<file path="src/rtl/mips_ctrl_pkg.sv">
// Shared types and encodings for the multicycle MIPS main control unit.
// ctrl_of() is the Moore output table: one control word per FSM state.
package mips_ctrl_pkg;

  typedef enum logic [3:0] {
    S_FETCH   = 4'd0,
    S_DECODE  = 4'd1,
    S_MEMADR  = 4'd2,
    S_MEMRD   = 4'd3,
    S_MEMWB   = 4'd4,
    S_MEMWR   = 4'd5,
    S_RTYPEEX = 4'd6,
    S_RTYPEWB = 4'd7,
    S_BEQEX   = 4'd8,
    S_ADDIEX  = 4'd9,
    S_ADDIWB  = 4'd10,
    S_JEX     = 4'd11
  } state_t;

  localparam logic [5:0] OP_LW    = 6'b100011;
  localparam logic [5:0] OP_SW    = 6'b101011;
  localparam logic [5:0] OP_RTYPE = 6'b000000;
  localparam logic [5:0] OP_BEQ   = 6'b000100;
  localparam logic [5:0] OP_ADDI  = 6'b001000;
  localparam logic [5:0] OP_J     = 6'b000010;

  localparam logic [5:0] F_ADD = 6'b100000;
  localparam logic [5:0] F_SUB = 6'b100010;
  localparam logic [5:0] F_AND = 6'b100100;
  localparam logic [5:0] F_OR  = 6'b100101;
  localparam logic [5:0] F_SLT = 6'b101010;

  localparam logic [1:0] ALUSRCB_B    = 2'b00;
  localparam logic [1:0] ALUSRCB_FOUR = 2'b01;
  localparam logic [1:0] ALUSRCB_IMM  = 2'b10;
  localparam logic [1:0] ALUSRCB_SHL2 = 2'b11;

  localparam logic [1:0] PCSRC_ALU    = 2'b00;
  localparam logic [1:0] PCSRC_ALUOUT = 2'b01;
  localparam logic [1:0] PCSRC_JUMP   = 2'b10;

  localparam logic [1:0] ALUOP_ADD   = 2'b00;
  localparam logic [1:0] ALUOP_SUB   = 2'b01;
  localparam logic [1:0] ALUOP_FUNCT = 2'b10;

  localparam logic [2:0] ALUC_AND = 3'b000;
  localparam logic [2:0] ALUC_OR  = 3'b001;
  localparam logic [2:0] ALUC_ADD = 3'b010;
  localparam logic [2:0] ALUC_SUB = 3'b110;
  localparam logic [2:0] ALUC_SLT = 3'b111;

  typedef struct packed {
    logic       iord;
    logic       memwrite;
    logic       irwrite;
    logic       regdst;
    logic       memtoreg;
    logic       regwrite;
    logic       alusrca;
    logic [1:0] alusrcb;
    logic [1:0] pcsrc;
    logic [1:0] aluop;
    logic       branch;
    logic       pcwrite;
  } ctrl_t;

  function automatic ctrl_t ctrl_of(state_t s);
    ctrl_t c;
    c = '0;
    case (s)
      S_FETCH: begin
        c.irwrite = 1'b1;
        c.alusrcb = ALUSRCB_FOUR;
        c.pcwrite = 1'b1;
      end
      S_DECODE:  c.alusrcb = ALUSRCB_SHL2;
      S_MEMADR: begin
        c.alusrca = 1'b1;
        c.alusrcb = ALUSRCB_IMM;
      end
      S_MEMRD:   c.iord = 1'b1;
      S_MEMWB: begin
        c.memtoreg = 1'b1;
        c.regwrite = 1'b1;
      end
      S_MEMWR: begin
        c.iord     = 1'b1;
        c.memwrite = 1'b1;
      end
      S_RTYPEEX: begin
        c.alusrca = 1'b1;
        c.aluop   = ALUOP_FUNCT;
      end
      S_RTYPEWB: begin
        c.regdst   = 1'b1;
        c.regwrite = 1'b1;
      end
      S_BEQEX: begin
        c.alusrca = 1'b1;
        c.aluop   = ALUOP_SUB;
        c.branch  = 1'b1;
        c.pcsrc   = PCSRC_ALUOUT;
      end
      S_ADDIEX: begin
        c.alusrca = 1'b1;
        c.alusrcb = ALUSRCB_IMM;
      end
      S_ADDIWB:  c.regwrite = 1'b1;
      S_JEX: begin
        c.pcsrc   = PCSRC_JUMP;
        c.pcwrite = 1'b1;
      end
      default: ;
    endcase
    return c;
  endfunction

endpackage

</file>
<file path="src/rtl/mips_multicycle_ctrl_alu_decoder.sv">
// ALU decoder: maps aluop and the R-type funct field to a 3-bit ALU operation.
module alu_decoder
  import mips_ctrl_pkg::*;
#(
  parameter int OPW = 6
) (
  input  logic [1:0]     aluop,
  input  logic [OPW-1:0] funct,
  output logic [2:0]     alucontrol
);

  always_comb begin
    alucontrol = ALUC_ADD;
    case (aluop)
      ALUOP_SUB: alucontrol = ALUC_SUB;
      ALUOP_FUNCT: begin
        case (funct)
          F_ADD:   alucontrol = ALUC_ADD;
          F_SUB:   alucontrol = ALUC_SUB;
          F_AND:   alucontrol = ALUC_AND;
          F_OR:    alucontrol = ALUC_OR;
          F_SLT:   alucontrol = ALUC_SLT;
          default: alucontrol = ALUC_ADD;
        endcase
      end
      default: alucontrol = ALUC_ADD;
    endcase
  end

endmodule

</file>
<file path="src/rtl/mips_multicycle_ctrl.sv">
// Main control FSM for the multicycle MIPS datapath (Moore, registered control word).
//
// state   | meaning
// FETCH   | read instr at PC into IR, PC <= PC+4
// DECODE  | read regs, precompute branch target into ALUOut
// MEMADR  | ALUOut <= A + signimm
// MEMRD   | read data memory at ALUOut
// MEMWB   | rt <= Data
// MEMWR   | write B to memory at ALUOut
// RTYPEEX | ALUOut <= A op B
// RTYPEWB | rd <= ALUOut
// BEQEX   | compare A-B, PC <= ALUOut if zero
// ADDIEX  | ALUOut <= A + signimm
// ADDIWB  | rt <= ALUOut
// JEX     | PC <= jump target
module mips_multicycle_ctrl
  import mips_ctrl_pkg::*;
#(
  parameter int OPW          = 6,
  parameter int ILLEGAL_TRAP = 1
) (
  input  logic           clk,
  input  logic           rst,
  input  logic [OPW-1:0] op,
  input  logic [OPW-1:0] funct,
  input  logic           zero,
  output logic           pcen,
  output logic           iord,
  output logic           memwrite,
  output logic           irwrite,
  output logic           regdst,
  output logic           memtoreg,
  output logic           regwrite,
  output logic           alusrca,
  output logic [1:0]     alusrcb,
  output logic [1:0]     pcsrc,
  output logic [2:0]     alucontrol,
  output logic           illegal_op,
  output logic [3:0]     state_dbg
);

  state_t state, state_n;
  ctrl_t  ctrl_q, cs;
  logic   is_store;
  logic   known_op;

  always_comb begin
    state_n  = S_FETCH;
    known_op = 1'b1;
    case (state)
      S_FETCH: state_n = S_DECODE;
      S_DECODE: begin
        case (op)
          OP_LW, OP_SW: state_n = S_MEMADR;
          OP_RTYPE:     state_n = S_RTYPEEX;
          OP_BEQ:       state_n = S_BEQEX;
          OP_ADDI:      state_n = S_ADDIEX;
          OP_J:         state_n = S_JEX;
          default: begin
            state_n  = S_FETCH;
            known_op = 1'b0;
          end
        endcase
      end
      // lw/sw choice is latched in DECODE so later op changes cannot redirect it
      S_MEMADR:  state_n = is_store ? S_MEMWR : S_MEMRD;
      S_MEMRD:   state_n = S_MEMWB;
      S_RTYPEEX: state_n = S_RTYPEWB;
      S_ADDIEX:  state_n = S_ADDIWB;
      default:   state_n = S_FETCH;
    endcase
  end

  always_ff @(posedge clk) begin
    if (!rst) begin
      state    <= S_FETCH;
      ctrl_q   <= ctrl_of(S_FETCH);
      is_store <= 1'b0;
    end else begin
      state  <= state_n;
      ctrl_q <= ctrl_of(state_n);
      if (state == S_DECODE)
        is_store <= (op == OP_SW);
    end
  end

  // While reset is held the control word shows FETCH and every write enable is blocked.
  assign cs = rst ? ctrl_q : ctrl_of(S_FETCH);

  assign pcen       = rst & (cs.pcwrite | (cs.branch & zero));
  assign irwrite    = rst & cs.irwrite;
  assign regwrite   = rst & cs.regwrite;
  assign memwrite   = rst & cs.memwrite;
  assign iord       = cs.iord;
  assign regdst     = cs.regdst;
  assign memtoreg   = cs.memtoreg;
  assign alusrca    = cs.alusrca;
  assign alusrcb    = cs.alusrcb;
  assign pcsrc      = cs.pcsrc;
  assign illegal_op = rst & (ILLEGAL_TRAP != 0) & (state == S_DECODE) & ~known_op;
  assign state_dbg  = rst ? state : S_FETCH;

  alu_decoder #(.OPW(OPW)) u_alu_decoder (
    .aluop      (cs.aluop),
    .funct      (funct),
    .alucontrol (alucontrol)
  );

endmodule

</file>
<file path="config.mk">
export PLATFORM = asap7
export DESIGN_NAME = mips_multicycle_ctrl
export DESIGN_NICKNAME = d
export VERILOG_FILES = /design/src/rtl/mips_ctrl_pkg.sv /design/src/rtl/mips_multicycle_ctrl_alu_decoder.sv /design/src/rtl/mips_multicycle_ctrl.sv
export SDC_FILE = /design/constraint.sdc
export NUM_CORES = 1
export LEC_CHECK = 0
export BUFFER_PORTS_ARGS = -buffer_cell BUFx2_ASAP7_75t_R
export CAP_MARGIN = 20
export CELL_PAD_IN_SITES_DETAIL_PLACEMENT = 0
export CELL_PAD_IN_SITES_GLOBAL_PLACEMENT = 2
export CORE_UTILIZATION = 33
export CORNER = WC
export DETAILED_ROUTE_END_ITERATION = 10
export HOLD_SLACK_MARGIN = 12.0
export PLACE_DENSITY_LB_ADDON = 0.3
export SLEW_MARGIN = 20
export SYNTH_ARGS = -nofsm -noshare
export SYNTH_HDL_FRONTEND = slang
export SYNTH_SLANG_ARGS = --single-unit
</file>
<file path="constraint.sdc">
# times in ps, capacitances in fF
create_clock -name clk -period 450 [get_ports clk]
set_clock_uncertainty 5 [all_clocks]
set_input_delay 45 -clock clk [delete_from_list [all_inputs] [get_ports clk]]
set_output_delay 45 -clock clk [all_outputs]
set_load 1 [all_outputs]
</file>
### After elaboration in Yosys (flattened, before gate mapping)

Index checks and enable logic that the tools add are counted.

| cells by class | value |
|---|---|
| equality and inequality tests | 27 |
| bitwise gates (word level) | 9 |
| reduce and logical (&&, ||, !) cells | 10 |
| multiplexer cells | 21 |

Operators by type and width:

| cell | number |
|---|---|
| 6-bit == test (second input constant) | 6 |
| 4-bit one-hot mux with 6 select lines | 1 |
| 4-bit by 3-bit == test with 1-bit output (second input constant) | 5 |
| 4-bit == test (second input constant) | 5 |
| 4-bit one-hot mux with 5 select lines | 1 |
| 4-bit by 2-bit == test with 1-bit output (second input constant) | 4 |
| 15-bit 2-to-1 mux | 1 |
| 3-bit one-hot mux with 4 select lines | 1 |
| 1-bit 2-to-1 mux | 11 |
| 4-bit by 1-bit == test with 1-bit output (second input constant) | 2 |
| 4-bit logical NOT | 2 |
| 2-bit one-hot mux with 2 select lines | 2 |
| 2-bit OR reduction | 4 |
| 1-bit AND | 7 |
| 6-bit by 2-bit == test with 1-bit output (second input constant) | 1 |
| 6-bit by 3-bit == test with 1-bit output (second input constant) | 1 |
| 6-bit by 4-bit == test with 1-bit output (second input constant) | 1 |
| 6-bit logical NOT | 1 |
| 2-bit one-hot mux with 3 select lines | 1 |
| 3-bit one-hot mux with 2 select lines | 1 |
| 6-bit OR reduction | 1 |
| 4-bit 2-to-1 mux | 1 |
| 4-bit OR reduction | 1 |
| 3-bit 2-to-1 mux | 1 |
| 5 further kinds | 5 |

| storage, ports and cells | value |
|---|---|
| bits of input ports | 15 |
| word-level logic and storage cells | 81 |
| output and inout port bits | 20 |
| register bits | 20 |

### Longest topological paths before layout

Gate-level depths: netlist (run 1).

| depth | value |
|---|---|
| depth in word-level cells | 7 |
| gate-level depth with buffers | 7 |

### Cells and area by module

A second synthesis (run 1) with hierarchy kept.

| second synthesis, totals | value |
|---|---|
| cell total of the unflattened synthesis | 144 |
| area, all modules | 17.350 µm² |

By module, submodules not included:

| module | instances | cells each | area an instance (µm²) | seq. area each (µm²) |
|---|---|---|---|---|
| mips_multicycle_ctrl | 1 | 128 | 16.125 | 5.832 |
| alu_decoder | 1 | 16 | 1.225 | 0.000 |

### Least setup slack after synthesis (run 1)

No wires, ideal clock.

| timing path | value |
|---|---|
| path type | register to register |
| start point | reg state[1] |
| end point | reg ctrl_q[0] (netlist bit) |
| data arrival time | 362.5 ps |
| required time | 415.1 ps |
| period minus slack after synthesis | 397.4 ps |
| setup slack | 52.6 ps |
| stages on the path, launching flop included | 8 |
| cells stage by stage | DFFHQNx1 > BUFx6f > INVx4 > OA211x2 > AO221x1 > BUFx6f > OR4x2 > NAND3x2 |

| on the way | value |
|---|---|
| word-level cells in the longest chain between the ends | 5 |
| elaborated cells between the ends (all ways) | 11 |
| those cells by class | eq/ne: 6; mux: 2; reduce/logical: 3 |

RTL lines:

| element | line | source |
|---|---|---|
| start, declared | mips_multicycle_ctrl.sv:42 | `state_t state, state_n;` |
| start signal, assigned | mips_multicycle_ctrl.sv:80 | `state <= state_n;` |
| 4-bit == test (tied with other cells) | mips_multicycle_ctrl.sv:50 | `case (state)` |
| 4-bit one-hot mux with 6 select lines * | mips_multicycle_ctrl.sv:50 |  |
| 4-bit == test or 4-bit logical NOT (tied branches) | mips_ctrl_pkg.sv:70 | `case (s)` |
| 2-bit OR reduction (no source line) * | - |  |
| 1-bit 2-to-1 mux * | mips_ctrl_pkg.sv:70 |  |
| end signal, assigned | mips_multicycle_ctrl.sv:77 | `ctrl_q <= ctrl_of(S_FETCH);` |
| end signal, assigned | mips_multicycle_ctrl.sv:81 | `ctrl_q <= ctrl_of(state_n);` |
| end, declared | mips_multicycle_ctrl.sv:43 | `ctrl_t ctrl_q, cs;` |

Mark *: on every way between the ends. The rest lies on a longest branch, timed or not.
A chain may end at the register's enable or synchronous reset.

### Worst setup path after layout (run 1)

| timing path | value |
|---|---|
| start point | reg state[3] |
| end point | out illegal_op |

| on the way | value |
|---|---|
| word-level cells in the longest chain between the ends | 4 |
| elaborated cells between the ends (all ways) | 5 |
| those cells by class | eq/ne: 1; mux: 1; bitwise: 3 |

RTL lines:

| element | line | source |
|---|---|---|
| 4-bit by 1-bit == test with 1-bit output * | mips_multicycle_ctrl.sv:50, mips_multicycle_ctrl.sv:100 |  |
| 1-bit 2-to-1 mux | mips_multicycle_ctrl.sv:50 |  |
| 1-bit inverter | mips_multicycle_ctrl.sv:100 | `assign illegal_op = rst & (ILLEGAL_TRAP != 0) & (state == S_DECODE) & ~known_op;` |
| 1-bit AND * | mips_multicycle_ctrl.sv:100 |  |
| end, declared | mips_multicycle_ctrl.sv:38 | `output logic illegal_op,` |

Marks and branches as above.

==> flow_metrics.env, run 1 <==
export IMPL_hpwl_um=264.8
export IMPL_clock_latency_ps=69
export IMPL_slowest_delay_ps=133
export IMPL_numClockSinks=20
export IMPL_grt_pass1_wl_um=542
export IMPL_cts_root_buffer="BUFx2"
export IMPL_path_delay_family="simple AND/OR/NAND/NOR gates"
export IMPL_drive_above_1_share_pct=48.07
export IMPL_cp_slowest_cell="DFFHQNx1"
export IMPL_syn_area_um2=17.79
export IMPL_port_buffers=34
export IMPL_core_area_um2=51.18
export IMPL_n_antenna_cell=0
export IMPL_p_comb_share_pct=19.9
export IMPL_fin_setup_tns_ps=0
export IMPL_period_share_pct=97.04
export IMPL_yosys_top_cells_area="DFFHQNx1 33%, AND2x2 12%, AND4x1 5.7%, INVx1 4.7%, NOR2x1 3.9%"
export IMPL_cts_buffer_depth=2
export IMPL_cp_depth=5
export IMPL_power_density_mw_per_mm2=3675
export IMPL_ys_seq_elements=20
export IMPL_finalWorstPathRequiredPeriod_ps=436.7
export IMPL_post_cts_resized=0
export IMPL_swShare_pct=26.65
export IMPL_die_area_um2=87.25
export IMPL_r2r_slack_ps=38
export IMPL_worstReg2RegStart="state[3]$_SDFF_PN0_"
export IMPL_syn_avg_cell_area_um2=0.1227
export IMPL_grt_pass1_vias=1237
export IMPL_tritoncts="done"
export IMPL_grt_usage_pct=4.801
export IMPL_clkPwrFrac_pct=26.4
export IMPL_worst_r2r_endpoint="ctrl_q[0]$_SDFF_PN1_"
export IMPL_peakVddDrop_v=0.0009134
export IMPL_syn_num_nets=160
export IMPL_async_flop_share_pct=0
export IMPL_place_ws_ps=48.24
export IMPL_fmax_ghz=2.290
export IMPL_vias=1238
export IMPL_finalNetCount=197
export IMPL_row_count=26
export IMPL_p_leak_nw=285.8
export IMPL_critical_path_buf_inv_count=1
export IMPL_hold_viol=0
export IMPL_postSynthCellCount=145
export IMPL_cts_made_buffers=3
export IMPL_pwr_share_seq_pct=53.7
export IMPL_finalSetupViolations=0
export IMPL_path_cells="AND4x1 -> NAND2x1 -> OR3x1 -> NOR2x1 -> BUFx2"
export IMPL_synth_top_area_cell="DFFHQNx1"
export IMPL_wl_um=320
export IMPL_drc=0
export IMPL_wire_per_inst_um=1.373
export IMPL_end_kind="output pin"
export IMPL_postRouteAntennaNets=0
export IMPL_syn2layout_area_growth_pct=22.05
export IMPL_ys_types=33
export IMPL_fp_dieH_um=9.341
export IMPL_initial_core_util_pct=34.76
export IMPL_use_m3_pct=9.844
export IMPL_placedInstanceArea_um2=21.23
export IMPL_drtPass1Iterations=2
export IMPL_grtUsagem4_pct=1.688
export IMPL_utilization_pct=42.42
export IMPL_die_x_um=9.341
export IMPL_slew_limit_headroom_pct=58.95
export IMPL_clkTransAtPathRegs_ps=53
export IMPL_cp_startpoint="state[3]$_SDFF_PN0_"
export IMPL_yosys_warnings=1
export IMPL_postLayoutCellArea_um2=21.71
export IMPL_timing_critical_path_to="illegal_op"
export IMPL_synth_top_area_share_pct=32.79
export IMPL_overflow=0
export IMPL_synth_ff_type="DFFHQNx1"
export IMPL_max_cap_viol_count=0
export IMPL_use_m2_pct=9.540
export IMPL_crit_required_ps=400
export IMPL_tightestPinTransition_ps=131.4
export IMPL_gp_congestion=0.4969
export IMPL_crit_path_start_kind="flop"
export IMPL_ys_seq_area_share_pct=32.79
export IMPL_worst_slack_ps=13.30
export IMPL_p_int_uw=58.23
export IMPL_rsz0062_at_grt="false"
export IMPL_htree_levels=1
export IMPL_worstHoldStart="op[3]"
export IMPL_min_path_type="input pin to flop"
export IMPL_path_max_fanout=10
export IMPL_grt_max_degree=32
export IMPL_drt_iter0_drc=16
export IMPL_ff2ff_path_depth=4
export IMPL_top_usage_layer="M3"
export IMPL_drv_slew=0
export IMPL_critPathArrivalTime_ps=387
export IMPL_status="finished, final reports clean"
export IMPL_switchingPower_uw=21.26
export IMPL_pin_count=35
export IMPL_critical_path_class="flop to output pin"
export IMPL_via_per_inst=5.313
-- worst min-delay path by stage --
| stage | end | slack (ps) | depth (start not counted) |
|---|---|---|---|
| final | ctrl_q[3]$_SDFF_PN0_ | 36 | 3 |
| after global routing | ctrl_q[3]$_SDFF_PN0_ | 36 | 3 |
| after CTS | ctrl_q[3]$_SDFF_PN0_ | 35 | 3 |
| after detailed placement | ctrl_q[10]$_SDFF_PN0_ | 94 | 1 |
| after global placement | ctrl_q[10]$_SDFF_PN0_ | 92 | 1 |
| after floorplan | ctrl_q[0]$_SDFF_PN1_ | 79 | 2 |
-- power by group through the flow --
stage	clock [mW]	sequential (mW)	combinational, mW
3_3_place_gp	0	0.0448	0.0155
6_report	0.0211	0.0428	0.0159
3_5_place_dp	0	0.0448	0.0156
2_1_floorplan	0	0.0444	0.0120
5_1_grt	0.0227	0.0429	0.0168
4_1_cts	0.0217	0.0428	0.0160
-- cell usage in the layout (no fill, tap or decap) --
cell type / Yosys / final
XNOR2x2: 1 / 1
AOI22x1: 1 / 1
OA21x2: 4 / 4
AND2x2: 24 / 24
INVx1: 19 / 19
OA31x2: 2 / 2
OAI21x1: 4 / 4
BUFx2: 7 / 46
AND4x1: 10 / 10
AO21x1: 1 / 1
NOR2x1: 8 / 8
DFFHQNx1: 20 / 20
OR3x1: 4 / 4
INVx2: 1 / 1
OR4x2: 1 / 1
NAND2x2: 1 / 1
OA211x2: 2 / 2
OAI22x1: 1 / 1
AO221x1: 1 / 1
NAND2x1: 7 / 7
BUFx3: 1 / 1
AND3x1: 6 / 6
INVx4: 1 / 1
BUFx4f: 1 / 1
XOR2x2: 1 / 1
OR4x1: 5 / 5
NAND3x2: 1 / 1
XOR2x1: 1 / 1
AO22x1: 1 / 1
AOI21x1: 1 / 1
NOR3x1: 2 / 2
NAND3x1: 2 / 2
-- registers in the layout (all words and copies together), names as in the netlist --
register and cells:
ctrl_q 15, is_store 1, state 4
-- kinds of logic (layout without fill, tap and decap cells) --
family,Yosys count,count (layout),share of synthesized area [%]
simple gates,71,71,39.43
xor+xnor,3,3,2.787
compound gates,18,18,13.03
buf+inv,33,69,11.97
flops,20,20,32.79
-- synth_stat cells (2+ instances only) --
cell,instances
AND2x2,24
DFFHQNx1,20
INVx1,19
AND4x1,10
NOR2x1,8
BUFx2,7
NAND2x1,7
AND3x1,6
OR4x1,5
OA21x2,4
OAI21x1,4
OR3x1,4
BUFx6f,3
NAND3x1,2
NOR3x1,2
OA211x2,2
OA31x2,2
-- cell type report --
type,instances,area [um2]
inverters,21,0.9769
repair buffers,44,3.222
fillers,273,29.47
well taps,52,1.516
multi-input cells,92,9.827
flip-flops and latches,20,5.832
clock buffers,4,0.3353
-- tightest hold or removal path, cell delays in order --
cell and delay (ps):
BUFx2 35, NOR3x1 29, AND3x1 29
-- layer usage --
metal	vias to the layer above	wire [um]
M1	545	-
M6	0	0
M7	-	0
M4	23	26
M5	0	17
M2	605	120
M3	65	155
-- per-stage QoR --
| step | hold slack [ps] | power [mW] | instances |
|---|---|---|---|
| finish | 35.85 | 0.07977 | 233 |
| global route | 36.24 | 0.08239 | 233 |
| CTS | 35.06 | 0.08049 | 233 |
| detailed placement | 93.61 | 0.06040 | 227 |
| global placement | 92.38 | 0.06023 | 227 |
| floorplan | 78.99 | 0.05641 | 145 |
-- what timing repair did --
item                                   in CTS  in global routing
setup endpoints to repair                   1                  0
hold buffers                                0                  0
setup buffers                               2                  0
endpoints found under the hold margin       0                  0
Power figures use the tool's default switching activity.
==> run 2: changes to the inputs <==
--- a/config.mk
+++ b/config.mk
@@ -6,10 +6,9 @@
 export NUM_CORES = 1
 export LEC_CHECK = 0
 export BUFFER_PORTS_ARGS = -buffer_cell BUFx2_ASAP7_75t_R
-export CAP_MARGIN = 20
 export CELL_PAD_IN_SITES_DETAIL_PLACEMENT = 0
 export CELL_PAD_IN_SITES_GLOBAL_PLACEMENT = 2
-export CORE_UTILIZATION = 33
+export CORE_UTILIZATION = 30
 export CORNER = WC
 export DETAILED_ROUTE_END_ITERATION = 10
 export HOLD_SLACK_MARGIN = 12.0
==> constraint.sdc (replaced) <==
# times in ps, capacitances in fF
create_clock -name clk -period 350 [get_ports clk]
set_clock_uncertainty 5 [all_clocks]
set_input_delay 35 -clock clk [delete_from_list [all_inputs] [get_ports clk]]
set_output_delay 35 -clock clk [all_outputs]
set_load 1 [all_outputs]
==> flow_metrics.env, run 2 (synthesis results as in run 1) <==
export IMPL_status="finished, violations left"
export IMPL_violations="negative setup slack"
export IMPL_wl_um=367
export IMPL_drv_slew=0
export IMPL_path_cells="INVx2 -> BUFx6f -> AND4x1 -> NAND2x1 -> OR3x1 -> NOR2x1 -> BUFx3"
export IMPL_min_path_type="input pin to flop"
export IMPL_final_common_cell="BUFx2"
export IMPL_postLayoutCellArea_um2=25.52
export IMPL_finalNetCount=232
export IMPL_peakVddDrop_v=0.001115
export IMPL_clkTransAtPathRegs_ps=56
export IMPL_top_regs="ctrl_q x15, state x4, is_store x1"
export IMPL_cts_buffer_depth=2
export IMPL_final_cell_mix="55 x BUFx2, 23 x AND2x2, 20 x DFFHQNx1, 19 x BUFx3, 17 x INVx1"
export IMPL_fp_dieH_um=9.700
export IMPL_grt_max_degree=32
export IMPL_drc=0
export IMPL_tritoncts="done"
export IMPL_utilization_pct=44.01
export IMPL_grt_pass1_wl_um=607
export IMPL_grt_usage_pct=4.894
export IMPL_power_density_mw_per_mm2=4232
export IMPL_grt_pass1_vias=1425
export IMPL_worst_slack_ps=-61.62
export IMPL_cts_root_buffer="BUFx2"
export IMPL_grtUsagem4_pct=1.434
export IMPL_row_count=28
export IMPL_die_x_um=9.700
export IMPL_hpwl_um=293.1
export IMPL_use_m3_pct=10.31
export IMPL_postRouteAntennaNets=0
export IMPL_largest_register_ffs=15
export IMPL_crit_required_ps=310
export IMPL_htree_levels=1
export IMPL_tightestPinTransition_ps=85.54
export IMPL_critical_path_buf_inv_count=3
export IMPL_drt_iter0_drc=22
export IMPL_numClockSinks=20
export IMPL_path_max_fanout=2
export IMPL_port_buffers=34
export IMPL_overflow=0
export IMPL_use_m2_pct=9.700
export IMPL_max_cap_viol_count=0
export IMPL_end_kind="output pin"
export IMPL_drive_above_1_share_pct=58.80
export IMPL_hold_viol=0
export IMPL_via_per_inst=5.143
export IMPL_period_share_pct=117.6
export IMPL_crit_path_start_kind="flop"
export IMPL_top_usage_layer="M3"
export IMPL_syn2layout_area_growth_pct=43.44
export IMPL_critPathArrivalTime_ps=372
export IMPL_vias=1399
export IMPL_core_area_um2=57.97
export IMPL_placedInstanceArea_um2=23.26
export IMPL_rsz0062_at_grt="true"
export IMPL_critical_path_class="flop to output pin"
export IMPL_path_delay_family="simple AND/OR/NAND/NOR gates"
export IMPL_cts_made_buffers=3
export IMPL_initial_core_util_pct=30.68
export IMPL_wire_per_inst_um=1.349
export IMPL_slew_limit_headroom_pct=73.27
export IMPL_n_antenna_cell=0
export IMPL_fmax_ghz=2.429
export IMPL_gp_congestion=0.4981
export IMPL_cp_slowest_cell="DFFHQNx1"
export IMPL_finalWorstPathRequiredPeriod_ps=411.6
export IMPL_power_uw=108.0
export IMPL_p_leak_nw=392.6
export IMPL_top_register="ctrl_q"
export IMPL_slowest_delay_ps=97
export IMPL_finalSetupViolations=16
export IMPL_pin_count=35
export IMPL_clock_latency_ps=70
export IMPL_drtPass1Iterations=2
export IMPL_die_area_um2=94.09
-- run 2: cell types whose count changed in the layout (fill, tap and decap cells not counted), sizes merged --
cell,change
BUF,+35
-- run 2: repair_timing --
item,4_1_cts,5_1_grt
setup endpoints to repair,15,19
pin swaps,9,11
setup buffers,10,5
hold endpoints to repair,0,0
gates resized for setup,26,7
gates cloned,1,0
hold buffers,0,0
-- run 2: area by class of cell --
class / instances / area, um2
clock buffers: 4 / 0.3353
fillers: 309 / 32.46
inverters: 21 / 1.035
multi-input cells: 92 / 9.973
flip-flops and latches: 20 / 5.832
well taps: 56 / 1.633
repair buffers: 79 / 6.707
-- run 2: worst reg2reg max path: stages, from the launching register on --
cell      delay (ps)
DFFHQNx1          96
INVx2             20
BUFx2             31
BUFx3             28
AND4x1            30
AO221x1           63
OR4x2             91
NAND2x2           21
-- run 2: worst paths after layout --
path | start | to | slack [ps] | cells after the start
setup / recovery | state[0]$_SDFF_PN0_ | illegal_op | -62 | 7
hold / removal | rst | ctrl_q[6]$_SDFF_PN1_ | 33 | 3
setup reg to reg | state[0]$_SDFF_PN0_ | ctrl_q[12]$_SDFF_PN1_ | -57 | 7
hold reg to reg | is_store$_SDFFE_PN0P_ | ctrl_q[13]$_SDFF_PN0_ | 108 | 2
-- run 2: routing by layer --
metal	share of wire, %	vias up	wire length (um)
M1	-	614	-
M2	39	712	142
M3	50	51	184
M4	5.4	22	20
M5	5.2	0	19
M6	0	0	0
M7	0	-	0
-- run 2: per-stage QoR --
step	setup slack, ps	cells	hold slack (ps)	TNS (ps)
global route	-79.45	272	34.52	-790.9
detailed placement	-26.46	254	108.5	-195.3
global placement	-22.14	254	107.9	-163.7
finish	-61.62	272	32.57	-583.7
floorplan	-42.41	145	70.74	-120.7
CTS	-67.33	269	32.98	-489.6
-- run 2: where the power goes --
| part | internal [mW] | switching (mW) |
|---|---|---|
| clock | 0.0110 | 0.0167 |
| combinational | 0.0132 | 0.0119 |
| sequential | 0.0543 | 0.000558 |
==> run 3: changes to the inputs <==
==> constraint.sdc (replaced) <==
# times in ps, capacitances in fF
create_clock -name clk -period 340 [get_ports clk]
set_clock_uncertainty 5 [all_clocks]
set_input_delay 34 -clock clk [delete_from_list [all_inputs] [get_ports clk]]
set_output_delay 34 -clock clk [all_outputs]
set_load 1 [all_outputs]
==> flow_metrics.env, run 3 (synthesis results as in run 1) <==
export IMPL_critPathArrivalTime_ps=383
export IMPL_fill_cells=307
export IMPL_cts_made_buffers=3
export IMPL_n_antenna_cell=0
export IMPL_final_cell_mix="54 x BUFx2, 24 x AND2x2, 20 x DFFHQNx1, 18 x INVx1, 18 x BUFx3"
export IMPL_port_buffers=34
export IMPL_end_kind="output pin"
export IMPL_hpwl_um=295.5
export IMPL_largest_register_ffs=15
export IMPL_grt_pass1_wl_um=607
export IMPL_vias=1419
export IMPL_cts_root_buffer="BUFx2"
export IMPL_fp_dieH_um=9.700
export IMPL_via_per_inst=5.275
export IMPL_top_regs="ctrl_q x15, state x4, is_store x1"
export IMPL_syn2layout_area_growth_pct=40.57
export IMPL_worst_slack_ps=-81.89
export IMPL_clkTransAtPathRegs_ps=57
export IMPL_power_density_mw_per_mm2=4456
export IMPL_tightestPinTransition_ps=86.52
export IMPL_row_count=28
export IMPL_path_cells="INVx2 -> BUFx3 -> AND4x1 -> NAND2x1 -> OR3x1 -> NOR2x1 -> BUFx3"
export IMPL_hold_viol=0
export IMPL_tritoncts="done"
export IMPL_critical_path_class="flop to output pin"
export IMPL_path_max_fanout=2
export IMPL_initial_core_util_pct=30.68
export IMPL_crit_required_ps=301
export IMPL_rsz0062_at_grt="true"
export IMPL_postRouteAntennaNets=0
export IMPL_critical_path_buf_inv_count=3
export IMPL_htree_levels=1
export IMPL_finalWorstPathRequiredPeriod_ps=421.9
export IMPL_wire_per_inst_um=1.353
export IMPL_cpMostUsedCell="BUFx3"
export IMPL_drv_slew=0
export IMPL_cts_buffer_depth=2
export IMPL_clock_latency_ps=69
export IMPL_numClockSinks=20
export IMPL_violations="negative setup slack"
export IMPL_wl_um=364
export IMPL_top_register="ctrl_q"
export IMPL_gp_congestion=0.4873
export IMPL_drtPass1Iterations=2
export IMPL_die_area_um2=94.09
export IMPL_fmax_ghz=2.370
export IMPL_finalNetCount=229
export IMPL_drive_above_1_share_pct=57.28
export IMPL_grt_pass1_vias=1395
export IMPL_finalSetupViolations=19
export IMPL_die_x_um=9.700
export IMPL_p_leak_nw=376.3
export IMPL_core_area_um2=57.97
export IMPL_final_common_cell="BUFx2"
export IMPL_peakVddDrop_v=0.001247
export IMPL_slew_limit_headroom_pct=72.96
export IMPL_fin_setup_tns_ps=-933.0
export IMPL_grt_usage_pct=4.896
export IMPL_grt_max_degree=32
export IMPL_slowest_delay_ps=102
export IMPL_status="finished, violations left"
export IMPL_period_share_pct=124.1
export IMPL_min_path_type="input pin to flop"
export IMPL_pin_count=35
export IMPL_path_delay_family="simple AND/OR/NAND/NOR gates"
export IMPL_overflow=0
export IMPL_power_uw=111.4
export IMPL_max_cap_viol_count=0
export IMPL_cp_slowest_cell="DFFHQNx1"
export IMPL_whs_ps=26.58
export IMPL_crit_path_start_kind="flop"
export IMPL_drt_iter0_drc=20
export IMPL_drc=0
run 3: repair_timing:
item                       CTS  global route
pin swaps                    8             4
gates cloned                 0             0
setup buffers                6             2
setup endpoints to repair   17            19
hold buffers                 0             0
resized for setup           13             7
run 3: path summary, 6_finish.rpt:
path / cells after the start / slack (ps) / end / startpoint
worst min register to register: 3 / 134 / ctrl_q[11]$_SDFF_PN0_ / state[2]$_SDFF_PN0_
worst max register to register: 7 / -75 / ctrl_q[7]$_SDFF_PN0_ / state[0]$_SDFF_PN0_
worst max-delay path: 7 / -82 / illegal_op / state[0]$_SDFF_PN0_
worst min-delay path: 3 / 27 / ctrl_q[12]$_SDFF_PN1_ / rst
run 3: cell type report:
type                       count  area (um2)  share of cell area, %
multi-input combinational     92       9.900                  39.59
tap                           56       1.633                  6.531
timing repair buffer          76       6.284                  25.13
sequential                    20       5.832                  23.32
inverter                      21       1.021                  4.082
clock buffer                   4      0.3353                  1.341
run 3: per-layer routing:
metal  up-vias  track usage (%)  share of wire, %  wire (um)
M4          19            1.097               4.9         18
M6           0                0                 0          0
M1         609                -                 -          -
M2         734            9.905                40        145
M7           -                0                 0          0
M3          57            10.70                51        187
M5           0            1.891               3.8         14
run 3: worst register-to-register path: stages (launching register included):
cell      delay [ps]
DFFHQNx1         102
INVx2             24
BUFx3             30
BUFx6f            24
AND4x1            43
AO221x1           60
AND4x2            66
OA31x2            43
run 3: power breakdown:
part / total [mW] / leakage, nW / switching [mW] / internal [mW]
Sequential: 0.0567 / 53.5 / 0.000696 / 0.0559
Clock: 0.0286 / 4.71 / 0.0173 / 0.0113
Combinational: 0.0261 / 318 / 0.0122 / 0.0136
Total: 0.111 / 376 / 0.0302 / 0.0808
run 3: metrics by stage:
stage                     setup WS [ps]  utilization [%]  area, um2  cells
final                            -81.89            43.13      25.00    269
after floorplan                  -52.36                -      17.89    145
after detailed placement         -48.49            40.64      23.56    257
after CTS                        -76.43            42.45      24.61    267
after global routing             -93.67            43.13      25.00    269
after global placement           -45.42            40.64      23.56    257
